`config.mk`:
```
export PLATFORM = asap7
export DESIGN_NAME = sd_to_binary_converter
export DESIGN_NICKNAME = d
export VERILOG_FILES = /design/src/rtl/sd_pkg.sv /design/src/rtl/sd_digit_step.sv /design/src/rtl/sd_to_binary_converter.sv
export SDC_FILE = /design/constraint.sdc
export NUM_CORES = 1
export LEC_CHECK = 0
export BUFFER_PORTS_ARGS = -buffer_cell BUFx2_ASAP7_75t_R
export CAP_MARGIN = 15
export CORE_AREA = 1 1 7 7.2
export CORNER = TC
export DETAILED_ROUTE_END_ITERATION = 8
export DIE_AREA = 0 0 8 8.2
export PLACE_DENSITY = 0.85
export SLEW_MARGIN = 0
export SYNTH_ARGS = -nofsm -noshare
export SYNTH_HDL_FRONTEND = slang
export SYNTH_SLANG_ARGS = --single-unit
```
`constraint.sdc`:
```
# times in ps, capacitances in fF
create_clock -name clk -period 320 [get_ports clk]
set_input_delay 48 -clock clk [delete_from_list [all_inputs] [get_ports clk]]
set_output_delay 48 -clock clk [all_outputs]
set_load 10 [all_outputs]
```
`src/rtl/sd_pkg.sv`:
```
// Shared types and helpers for the radix-4 signed-digit to two's complement converter.
package sd_pkg;

  localparam int SD_W = 2;

  typedef enum logic [1:0] {
    IDLE = 2'b00,
    CONV = 2'b01,
    DONE = 2'b10
  } state_e;

  // Digit codes are 2-bit two's complement, so the value is just the sign-extended code.
  function automatic logic signed [2:0] sd_val(input logic [SD_W-1:0] d);
    return $signed({d[1], d});
  endfunction

endpackage

```
`src/rtl/sd_digit_step.sv`:
```
// One radix-4 conversion step: adds the incoming borrow to an SD digit and splits the
// sum into a 2-bit result digit and an outgoing borrow.
module sd_digit_step
  import sd_pkg::*;
(
  input  logic [SD_W-1:0] d,
  input  logic            borrow_in,
  output logic [SD_W-1:0] r,
  output logic            borrow_out
);

  logic signed [2:0] w_s;

  // s lies in -3..+1, so its low bits are s mod 4 and its sign bit is floor(s/4) == -1.
  always_comb begin
    w_s        = sd_val(d) + (borrow_in ? 3'sb111 : 3'sb000);
    r          = w_s[1:0];
    borrow_out = w_s[2];
  end

endmodule

```
`src/rtl/sd_to_binary_converter.sv`:
```
// Digit-serial radix-4 signed-digit to two's complement converter, one digit per cycle,
// LSB first, with valid/ready handshakes on input and output.
module sd_to_binary_converter
  import sd_pkg::*;
#(
  parameter int NDIG  = 4,
  parameter int OUT_W = 2*NDIG+3
) (
  input  logic                 clk,
  input  logic                 rst,
  input  logic                 in_valid,
  output logic                 in_ready,
  input  logic [2*NDIG-1:0]    sd_vec,
  input  logic [SD_W-1:0]      sd_top,
  output logic                 out_valid,
  input  logic                 out_ready,
  output logic [OUT_W-1:0]     bin_out,
  output logic                 busy
);

  localparam int SR_W  = SD_W*(NDIG+1);
  localparam int CNT_W = $clog2(NDIG+1);
  localparam logic [CNT_W-1:0] LAST_CNT = CNT_W'(NDIG);

  state_e            r_state;
  logic [SR_W-1:0]   r_shift;
  logic [SR_W-1:0]   r_res;
  logic [CNT_W-1:0]  r_cnt;
  logic              r_borrow;
  logic              r_sign;
  logic              r_in_ready;
  logic              r_out_valid;
  logic              r_busy;

  logic [SD_W-1:0]   w_r;
  logic              w_borrow;

  sd_digit_step u_step (
    .d          (r_shift[SD_W-1:0]),
    .borrow_in  (r_borrow),
    .r          (w_r),
    .borrow_out (w_borrow)
  );

  // Result digits enter at the top of r_res and shift down, so after NDIG+1 steps
  // digit 0 sits in the lowest bits.
  always_ff @(posedge clk) begin
    if (rst) begin
      r_state     <= IDLE;
      r_shift     <= '0;
      r_res       <= '0;
      r_cnt       <= '0;
      r_borrow    <= 1'b0;
      r_sign      <= 1'b0;
      r_in_ready  <= 1'b1;
      r_out_valid <= 1'b0;
      r_busy      <= 1'b0;
    end else begin
      case (r_state)
        IDLE: begin
          if (in_valid) begin
            r_shift    <= {sd_top, sd_vec};
            r_res      <= '0;
            r_cnt      <= '0;
            r_borrow   <= 1'b0;
            r_sign     <= 1'b0;
            r_in_ready <= 1'b0;
            r_busy     <= 1'b1;
            r_state    <= CONV;
          end else begin
            r_in_ready <= 1'b1;
          end
        end
        CONV: begin
          r_shift  <= {{SD_W{1'b0}}, r_shift[SR_W-1:SD_W]};
          r_res    <= {w_r, r_res[SR_W-1:SD_W]};
          r_borrow <= w_borrow;
          r_cnt    <= r_cnt + CNT_W'(1);
          if (r_cnt == LAST_CNT) begin
            r_sign      <= w_borrow;
            r_out_valid <= 1'b1;
            r_state     <= DONE;
          end else begin
            r_state <= CONV;
          end
        end
        DONE: begin
          if (out_ready) begin
            r_out_valid <= 1'b0;
            r_in_ready  <= 1'b1;
            r_busy      <= 1'b0;
            r_state     <= IDLE;
          end else begin
            r_state <= DONE;
          end
        end
        default: begin
          r_state     <= IDLE;
          r_in_ready  <= 1'b1;
          r_out_valid <= 1'b0;
          r_busy      <= 1'b0;
        end
      endcase
    end
  end

  assign in_ready  = r_in_ready;
  assign out_valid = r_out_valid;
  assign busy      = r_busy;
  assign bin_out   = {r_sign, r_res};

endmodule
```
After elaboration in Yosys (flattened, before gate mapping). Index checks and enable logic that the tools add are counted. Widths: inputs -> output; s select.

Register bits after elaboration: 30. Bits in latches: 0. Bits in writable memories: 0. ROM bits: 0. Bits of input ports: 14. Output and inout bits: 14. Memories kept: 0.

$add $sub $neg: 2. Multipliers: 0. Div/mod/pow operators: 0. Order comparisons: 0. Equal/unequal tests: 6. Shift-type cells: 0. Multiplexer cells: 23. Bitwise logic cells: 2. Reduce and logical (&&, ||, !) cells: 7.

Operators with widths (count): $pmux 10 s2 (2); $mux 10 (2); $pmux 1 s3 (3); $reduce_and 3->1 (3); $mux 1 (7); $mux 2 (3); $mux 3 (2); $ne 2x2->1 const B (3); $pmux 2 s3 (1); $pmux 3 s2 (1); $pmux 1 s2 (2); $reduce_and 2->1 (2); $add 2x3->3 (1); $add 3x1->3 const B (1); $eq 3x3->1 const B (1); $eq 2x1->1 const B (1); $eq 2x2->1 const B (1); $logic_not 2->1 (1); $not 1->1 (2); $reduce_bool 2->1 (1).

Logic depth before layout (Yosys ltp). Gate-level depths: netlist of the first run.

Depth after elaboration: 4. Depth in mapped cells: 6.

By module. Synthesis of the first run repeated with hierarchy kept, for this count alone.

Cells, all modules: 152. Area, all modules: 20.616 um^2.

By module, submodules not included: sd_to_binary_converter (times used 1, cells an instance 147, area each 19.989 um^2, seq. area each 8.748 um^2); sd_digit_step (times used 1, cells an instance 5, area each 0.627 um^2, seq. area each 0.000 um^2).

Worst setup path after synthesis of the first run. No wires, ideal clock.

Path type: register to register. From: register r_state[1]. To: register r_shift[8]. Library setup time: 18.4 ps. Data arrival time: 178.6 ps. Data required time: 301.6 ps. Path slack: 123.0 ps. Cell stages (with the launch flop): 5. Cell sequence: DFFHQNx1 > BUFx3 > AND3x1 > AO22x1 > AND2x2.

Word-level cells in the longest chain between the ends: 3. Elaborated cells on any way between the ends: 6.

Ends and longest elaborated chain: start: declaration (line sd_to_binary_converter.sv:25) `state_e r_state;`; start signal: assignment (line sd_to_binary_converter.sv:49) `r_state <= IDLE;`; start signal: assignment (line sd_to_binary_converter.sv:69) `r_state <= CONV;`; start signal: assignment (line sd_to_binary_converter.sv:82) `r_state <= DONE;`; $eq 2x1->1 / $logic_not 2->1 (equally long branches) (line sd_to_binary_converter.sv:59) `case (r_state)`; $reduce_bool 2->1 (no line) / $ne 2x2->1 (equally long branches); $reduce_and 2->1 (no line); end signal: assignment (line sd_to_binary_converter.sv:62) `r_shift <= {sd_top, sd_vec};`; end signal: assignment (line sd_to_binary_converter.sv:75) `r_shift <= {{SD_W{1'b0}}, r_shift[SR_W-1:SD_W]};`; end: declaration (line sd_to_binary_converter.sv:26) `logic [SR_W-1:0] r_shift;`.

Several ways; a longest one is shown, not always the timed one. A chain may end at the register's enable or synchronous reset.

Final worst setup path of the first run.
From: register r_state[0]. To: register r_shift[8].

The elaborated chain is that of the path after synthesis.

==> results of run 1 <==
[state kept, by name (all words and copies together), names as in the netlist]
| name | cells |
|---|---|
| busy | 1 |
| in_ready | 1 |
| out_valid | 1 |
| r_borrow | 1 |
| r_cnt | 3 |
| r_res | 10 |
| r_shift | 10 |
| r_sign | 1 |
| r_state | 2 |
[layout make-up]
class | count | area, um^2 | share of cell area, %
multi-input combinational | 88 | 9.798 | 41.38
clock buffer | 6 | 0.4811 | 2.032
timing repair buffer | 31 | 2.318 | 9.791
inverter | 22 | 1.050 | 4.434
tap | 44 | 1.283 | 5.419
sequential | 30 | 8.748 | 36.95
[layer usage]
metal	routed length, um	track usage [%]	up-vias
M1	-	-	581
M2	127	14.12	759
M3	183	14.86	88
M7	0	0	-
M6	0	0	0
M5	19	3.040	0
M4	27	3.071	30
[power by group]
group / total [uW] / leakage [uW] / internal (uW) / switching, uW
clock: 55.8 / 0.000477 / 21.6 / 34.2
combinational: 36.7 / 0.0130 / 15.4 / 21.3
sequential: 121 / 0.00667 / 117 / 4.16
[synthesized netlist by cell type]
master and number:
AND2x2 14, OA21x2 5, AO22x1 3, AO32x1 9, INVx6 1, NOR2x1 1
OR4x1 1, OA211x2 12, AO21x1 3, AOI211x1 8, NAND2x1 6, AND4x1 2
INVx1 20, BUFx3 5, BUFx6f 1, AND3x1 3, OAI21x1 12, OR3x1 4
DFFHQNx1 30, AOI21x1 4, BUFx2 5, XOR2x2 1, INVx2 1
[cells by family (layout without fill, tap and decap cells)]
logic type	count (synthesis)	after routing	synth area share, %
AND/OR/NAND/NOR	31	31	13.41
XOR/XNOR	1	1	0.7807
flip-flops	30	30	42.58
AO/OA/AOI/OAI	56	56	33.50
buffers and inverters	33	59	9.723
[final timing paths]
path / startpoint / end / slack, ps / cells after the start
setup / recovery: r_state[0]$_SDFFE_PP0P_ / r_shift[8]$_SDFFE_PP0P_ / 56 / 4
hold reg to reg: out_valid$_SDFFE_PP0P_ / out_valid$_SDFFE_PP0P_ / 52 / 1
hold / removal: rst / r_state[1]$_SDFFE_PP0P_ / 28 / 2
setup reg to reg: r_state[0]$_SDFFE_PP0P_ / r_shift[8]$_SDFFE_PP0P_ / 56 / 4
[per-stage QoR]
step / power, uW / instances
floorplan: 156.9 / 151
global placement: 161.6 / 215
detailed placement: 162.4 / 215
CTS: 214.3 / 221
global route: 220.2 / 221
finish: 213.7 / 221
[worst max-delay path: stages (launching register included)]
cell	delay, ps
DFFHQNx1	72
INVx6	23
OAI21x1	80
AO22x1	50
AND2x2	21
==> flow_summary.yaml, run 1 <==
outcome:
  outcome: "finished clean"
layout:
  post-route-cell-area_um2: 23.68
  nNetsFinal: 192
  fin_util_pct: 67.11
  diodes: 0
  final_cell_mix: "BUFx2 (32), DFFHQNx1 (30), INVx1 (20), AND2x2 (14)"
  syn2layout_area_growth_pct: 15.26
  nFillCells: 202
  final_common_cell: "BUFx2"
  drive_above_1_share_pct: 40.11
floorplanning:
  initial_core_util_pct: 58.22
  fp.dieH_um: 8.200
  rows: 22
  die_area_um2: 65.60
  ios: 28
  die_x_um: 8
  core_um2: 35.28
synth:
  synthCells: 151
  synth_fp_nets: 165
  synth.top_cell.area_share_pct: 42.58
  synth_warnings: 1
  yosys_register_bits: 30
  netlist_area_um2: 20.54
  synth.avg_cell_area_um2: 0.1360
  seq_area_frac_synth_pct: 42.58
  synth.top_cells.by_area: "DFFHQNx1 (43%), AOI211x1 (6.8%), OA211x2 (6.8%)"
  synth_top_area_cell: "DFFHQNx1"
  synth.distinct_cells: 23
clock_tree:
  cts.sink_count: 30
  clock_path_buffers: 2
  cts_made_buffers: 5
  worstSkewPairLatency_ps: 49
  postCtsSetupBuffers: 0
  cts_tree: "built"
  h-tree-depth: 2
  cts_root_buf: "BUFx2"
  clk_pin_slew_ps: 27
  hold_buffers: 0
  cts_resized: 0
timing:
  setup_ws_ps: 55.73
  rsz0062_at_grt: "no"
  fmax_ghz: 3.784
  final_hold_viol_count: 0
  final-setup-viol-count: 0
  finalClockSkew_ps: 3.786
  relSlewSlack_pct: 48.38
  finalCritPeriodShare_pct: 82.59
  fin_setup_tns_ps: 0
  final_max_slew_viol_count: 0
  hold_ws_ps: 27.86
  fin_crit_ps: 264.3
  timing_worst_slew_pin_value_ps: 165.2
placement:
  gp_congestion: 0.4654
  dpl_cell_area_um2: 23.20
  place_ws_ps: 60.45
  hpwl_um: 269.1
  port_buffers: 27
route:
  viasPerCell: 6.597
  postRouteAntennaNets: 0
  dr.pass1.iters: 2
  wl_per_cell_um: 1.620
  drc_errors: 0
  drt-total-wl_um: 358
  drt_iter0_drc: 30
  vias: 1458
setup_path:
  path_max_fanout: 22
  worstSetupPathType: "reg -> reg"
  endpoint_kind: "flip-flop"
  critPathLaunchType: "flip-flop"
  crit_required_ps: 357
  cp.arrival_ps: 302
power:
  power_density_nw_per_um2: 9027
  ir_drop_mv: 2.569
  p_leak_uw: 0.02014
grt:
  grt_pass1_wl_um: 596
  overflow: 0
  grt_max_degree: 23
  grt_pass1_vias: 1449
  grt_use_total_pct: 7.176
hold_path:
  hold_class: "in -> reg"
job:
  drv_cap: 0
(Power assumes the default switching activity.)
==> inputs of run 2 (changes only) <==
--- a/config.mk
+++ b/config.mk
@@ -7,11 +7,11 @@
 export LEC_CHECK = 0
 export BUFFER_PORTS_ARGS = -buffer_cell BUFx2_ASAP7_75t_R
 export CAP_MARGIN = 15
-export CORE_AREA = 1 1 7 7.2
+export CORE_AREA = 1 1 7.3 7.5
 export CORNER = TC
 export DETAILED_ROUTE_END_ITERATION = 8
-export DIE_AREA = 0 0 8 8.2
-export PLACE_DENSITY = 0.85
+export DIE_AREA = 0 0 8.3 8.5
+export PLACE_DENSITY = 0.79
 export SLEW_MARGIN = 0
 export SYNTH_ARGS = -nofsm -noshare
 export SYNTH_HDL_FRONTEND = slang
==> constraint.sdc (replaced) <==
# times in ps, capacitances in fF
create_clock -name clk -period 250 [get_ports clk]
set_input_delay 37.5 -clock clk [delete_from_list [all_inputs] [get_ports clk]]
set_output_delay 37.5 -clock clk [all_outputs]
set_load 10 [all_outputs]
==> run 2 against run 1 <==
Clock-buffer cell count rose by 2. Clock skew is 1.2 ps higher. Global-route usage is 0.25 points lower. Fmax increased by 15%. Non-clock buffer count rose by 1. Core utilization down 5.2 points. Critical endpoint is now r_res[8]$_SDFFE_PP0P_. Highest routed layer unchanged.
==> flow_summary.yaml, run 2 (synthesis gave the netlist of run 1 again) <==
outcome:
  outcome: "finished clean"
grt:
  grt_pass1_vias: 1414
  grt_use_m2_pct: 15.01
  overflow: 0
  grt_pass1_wl_um: 604
  grt_max_degree: 23
  grt_most_used_layer: "M2"
  use_m4_pct: 3.276
  grt_use_total_pct: 6.929
  grt_use_m3_pct: 12.59
setup_path:
  reg2reg_to: "r_res[8]$_SDFFE_PP0P_"
  reg2reg_slack_ps: 19
  crit_required_ps: 287
  path_max_fanout: 22
  r2r_cells: 5
  critPathLaunchType: "flip-flop"
  worstSetupPathType: "reg -> reg"
  cp.arrival_ps: 268
  endpoint_kind: "flip-flop"
  timing.rr.start: "r_state[0]$_SDFFE_PP0P_"
clock_tree:
  cts_tree: "built"
  cts_root_buf: "BUFx2"
  h-tree-depth: 2
  postCtsSetupBuffers: 0
  cts_made_buffers: 5
  cts.sink_count: 30
  worstSkewPairLatency_ps: 50
  cts_resized: 0
  hold_buffers: 0
  clock_path_buffers: 2
  clk_pin_slew_ps: 30
timing:
  fmax_ghz: 4.333
  setup_ws_ps: 19.22
  fin_crit_ps: 230.8
  finalCritPeriodShare_pct: 92.31
  finalClockSkew_ps: 4.974
  timing_worst_slew_pin_value_ps: 122.7
  rsz0062_at_grt: "no"
  final_max_slew_viol_count: 0
  fin_setup_tns_ps: 0
  final-setup-viol-count: 0
  final_hold_viol_count: 0
  relSlewSlack_pct: 61.65
layout:
  final_cell_mix: "BUFx2 (33), DFFHQNx1 (30), INVx1 (20), AND2x2 (14)"
  nNetsFinal: 193
  syn2layout_area_growth_pct: 17.32
  drive_above_1_share_pct: 41.11
  register_area_um2: 8.748
  multi_input_area_um2: 9.798
  nFillCells: 214
  fin_util_pct: 61.96
  final_common_cell: "BUFx2"
  reg.largest.list: "r_res (10), r_shift (10), r_cnt (3)"
  diodes: 0
route:
  postRouteAntennaNets: 0
  vias: 1447
  drt_iter0_drc: 41
  wl_per_cell_um: 1.571
  drc_errors: 0
  viasPerCell: 6.403
  dr.pass1.iters: 3
  drt-total-wl_um: 355
floorplanning:
  initial_core_util_pct: 52.81
  die_area_um2: 70.55
  rows: 23
  ios: 28
  fp.dieH_um: 8.500
  core_um2: 38.90
  die_x_um: 8.300
power:
  sequentialPowerShare_pct: 51.9
  p_clk_share_pct: 32.2
  combPwrFrac_pct: 15.9
  power_density_nw_per_um2: 12400
  p_total_uw: 298.8
  p_int_uw: 218.0
  p_sw_uw: 80.70
  p_leak_uw: 0.02063
  ir_drop_mv: 3.651
  p_sw_share_pct: 27.01
placement:
  place_ws_ps: 25.68
  hpwl_um: 260.2
  port_buffers: 27
  gp_congestion: 0.4784
hold_path:
  hold_class: "in -> reg"
  min_to: "r_cnt[2]$_SDFFE_PP0P_"
  hp-start: "rst"
  min_path_cells: 2
job:
  drv_cap: 0
[run 2: per-stage QoR]
step	hold slack (ps)	std cells	instance area [um^2]
2_1_floorplan	33.19	151	20.54
3_3_place_gp	53.88	218	23.34
3_5_place_dp	53.20	218	23.34
4_1_cts	15.00	226	24.10
5_1_grt	12.89	226	24.10
6_report	15.52	226	24.10
[run 2: per-layer routing]
layer / share of wire [%] / wire length (um) / up-vias
M2: 39 / 140 / 763
M3: 46 / 162 / 76
M4: 8.5 / 30 / 23
M5: 5.9 / 21 / 0
M6: 0 / 0 / 0
M1: - / - / 585
M7: 0 / 0 / -
[run 2: layout make-up]
cell class	instances	area share, %
Sequential cell	30	36.30
Tap cell	46	5.566
Clock buffer	8	3.146
Timing Repair Buffer	32	9.982
Inverter	22	4.356
Multi-Input combinational cell	88	40.65
[run 2: how the worst max path moves through the flow]
stage / from / cells after the start / end / slack [ps]
detailed placement: r_state[0]$_SDFFE_PP0P_ / 5 / r_res[2]$_SDFFE_PP0P_ / 26
global placement: r_state[0]$_SDFFE_PP0P_ / 4 / r_sign$_SDFFE_PP0P_ / 28
finish: r_state[0]$_SDFFE_PP0P_ / 5 / r_res[8]$_SDFFE_PP0P_ / 19
floorplan: r_state[1]$_SDFFE_PP0P_ / 4 / r_shift[8]$_SDFFE_PP0P_ / 53
global route: r_state[0]$_SDFFE_PP0P_ / 5 / r_res[8]$_SDFFE_PP0P_ / 17
CTS: r_state[0]$_SDFFE_PP0P_ / 5 / r_res[2]$_SDFFE_PP0P_ / 24
[run 2: critical path, stage by stage (launching register included)]
cell and delay (ps):
DFFHQNx1 73, INVx6 22, OAI21x1 17, BUFx3 39
AO32x1 36, AND2x2 20
[run 2: power by group through the flow]
stage | combinational [uW] | clock [uW] | sequential [uW]
2_1_floorplan | 40.9 | 0 | 160
3_3_place_gp | 46.9 | 0 | 161
3_5_place_dp | 47.3 | 0 | 161
4_1_cts | 47.5 | 97.1 | 155
5_1_grt | 49.9 | 102 | 155
6_report | 47.4 | 96.2 | 155
==> inputs of run 3 (changes only) <==
--- a/config.mk
+++ b/config.mk
@@ -7,11 +7,11 @@
 export LEC_CHECK = 0
 export BUFFER_PORTS_ARGS = -buffer_cell BUFx2_ASAP7_75t_R
 export CAP_MARGIN = 15
-export CORE_AREA = 1 1 7.3 7.5
+export CORE_AREA = 1 1 10.2 10.4
 export CORNER = TC
 export DETAILED_ROUTE_END_ITERATION = 8
-export DIE_AREA = 0 0 8.3 8.5
-export PLACE_DENSITY = 0.79
+export DIE_AREA = 0 0 11.2 11.4
+export PLACE_DENSITY = 0.45
 export SLEW_MARGIN = 0
 export SYNTH_ARGS = -nofsm -noshare
 export SYNTH_HDL_FRONTEND = slang
==> run 3 against run 2 <==
Power is 0.72% higher. Non-clock buffer count rose by 3. Critical endpoint is now r_res[2]$_SDFFE_PP0P_. Core utilization fell by 32 points. Final cell count up 11%. Clock power grew 0.8%.
==> flow_summary.yaml, run 3 (synthesis gave the netlist of run 1 again) <==
outcome:
  outcome: "finished clean"
timing:
  timing_worst_slew_pin_value_ps: 127.8
  final_hold_viol_count: 0
  fin_crit_ps: 215.9
  final-setup-viol-count: 0
  fin_setup_tns_ps: 0
  finalClockSkew_ps: 3.989
  relSlewSlack_pct: 60.05
  finalCritPeriodShare_pct: 86.36
  rsz0062_at_grt: "no"
  hold_ws_ps: 17.56
  final_max_slew_viol_count: 0
  fmax_ghz: 4.632
setup_path:
  path_depth: 5
  crit_required_ps: 288
  endpoint: "r_res[2]$_SDFFE_PP0P_"
  path_max_fanout: 19
  reg2reg_to: "r_res[2]$_SDFFE_PP0P_"
  reg2reg_slack_ps: 34
  r2r_cells: 5
  path_cells: "INVx6, OAI21x1, BUFx3, AO32x1, AND2x2"
  cp-startpoint: "r_state[0]$_SDFFE_PP0P_"
  critPathTopFamily: "flip-flops"
  worstSetupPathType: "reg -> reg"
  endpoint_kind: "flip-flop"
  timing.rr.start: "r_state[0]$_SDFFE_PP0P_"
  path_buf_inv: 2
  slowest_delay_ps: 76
  cp.arrival_ps: 254
  critPathSlowestCell: "DFFHQNx1"
  critPathLaunchType: "flip-flop"
layout:
  register_area_um2: 8.748
  nFillCells: 395
  drive_above_1_share_pct: 42.08
  reg.largest.list: "r_res (10), r_shift (10), r_cnt (3)"
  final_common_cell: "BUFx2"
  diodes: 0
  final_cell_mix: "BUFx2 (33), DFFHQNx1 (30), INVx1 (20), AND2x2 (14)"
  multi_input_area_um2: 9.798
  syn2layout_area_growth_pct: 21.72
  nNetsFinal: 196
floorplanning:
  die_x_um: 11.20
  rows: 34
  ios: 28
  initial_core_util_pct: 24.52
  fp.dieH_um: 11.40
  core_um2: 83.78
  die_area_um2: 127.7
clock_tree:
  cts_root_buf: "BUFx2"
  clk_pin_slew_ps: 28
  cts_made_buffers: 5
  h-tree-depth: 2
  cts_tree: "built"
  clock_path_buffers: 2
  cts.sink_count: 30
  cts_resized: 0
  postCtsSetupBuffers: 0
  worstSkewPairLatency_ps: 50
  hold_buffers: 0
power:
  ir_drop_mv: 2.004
  sequentialPowerShare_pct: 51.6
  p_sw_uw: 81.60
  p_sw_share_pct: 27.12
  power_density_nw_per_um2: 12030
  combPwrFrac_pct: 16.2
  p_clk_share_pct: 32.2
  p_leak_uw: 0.02097
  p_int_uw: 219.3
route:
  drt-total-wl_um: 384
  drc_errors: 0
  viasPerCell: 5.697
  dr.pass1.iters: 2
  postRouteAntennaNets: 0
  drt_iter0_drc: 31
  wl_per_cell_um: 1.530
  vias: 1430
grt:
  grt_use_total_pct: 3.888
  grt_pass1_wl_um: 642
  overflow: 0
  grt_max_degree: 20
  grt_pass1_vias: 1362
placement:
  port_buffers: 27
  hpwl_um: 288
  gp_congestion: 0.5000
job:
  drv_cap: 0
hold_path:
  hold_class: "in -> reg"
-- run 3: changes by cell type in the layout (fill, tap and decap cells not counted), sizes merged --
| cell | before | now |
|---|---|---|
| BUF | 40 | 43 |
-- run 3: power by group through the flow --
stage	clock network, uW	registers (uW)	logic, uW
floorplan	0	160	40.9
global placement	0	161	49.3
detailed placement	0	161	49.1
CTS	98.8	155	49.4
global route	103	156	51.5
finish	97.0	155	48.8
-- run 3: how the worst min path moves through the flow --
| stage | from | to | slack [ps] | cells after the start |
|---|---|---|---|---|
| final | out_ready | out_valid$_SDFFE_PP0P_ | 18 | 4 |
| after global routing | sd_top[0] | r_shift[8]$_SDFFE_PP0P_ | 16 | 3 |
| after CTS | out_ready | out_valid$_SDFFE_PP0P_ | 16 | 4 |
| after detailed placement | out_valid$_SDFFE_PP0P_ | out_valid$_SDFFE_PP0P_ | 53 | 1 |
| after global placement | out_valid$_SDFFE_PP0P_ | out_valid$_SDFFE_PP0P_ | 53 | 1 |
| after floorplan | rst | r_shift[5]$_SDFFE_PP0P_ | 33 | 1 |
-- run 3: metrics by stage --
| stage | setup WS [ps] | cells | power (uW) | util [%] | cell area (um^2) |
|---|---|---|---|---|---|
| finish | 34.11 | 251 | 300.9 | 29.85 | 25.00 |
| global route | 25.73 | 251 | 309.9 | 29.85 | 25.00 |
| CTS | 34.12 | 251 | 303.4 | 29.85 | 25.00 |
| detailed placement | 32.84 | 243 | 210.3 | 28.94 | 24.25 |
| global placement | 35.85 | 243 | 210.6 | 28.94 | 24.25 |
| floorplan | 53.01 | 151 | 200.8 | - | 20.54 |
-- run 3: area by class of cell --
cell class,instances,area share (%)
Clock buffer,8,3.032
Inverter,22,4.198
Multi-Input combinational cell,88,39.18
Sequential cell,30,34.99
Tap cell,68,7.930
Timing Repair Buffer,35,10.67
-- run 3: worst register-to-register path, stage by stage, from the launching register on --
cell and delay (ps):
DFFHQNx1 76, INVx6 24, OAI21x1 24, BUFx3 30, AO32x1 30, AND2x2 20
-- run 3: per-layer routing --
metal | part of all wire, % | wire length, um | vias to the layer above | GRT usage (%)
M6 | 0 | 0 | 0 | 0
M1 | - | - | 591 | -
M7 | 0 | 0 | - | 0
M4 | 11 | 42 | 12 | 2.413
M2 | 45 | 171 | 756 | 9.371
M3 | 42 | 161 | 71 | 6.341
M5 | 2.1 | 8 | 0 | 1.210
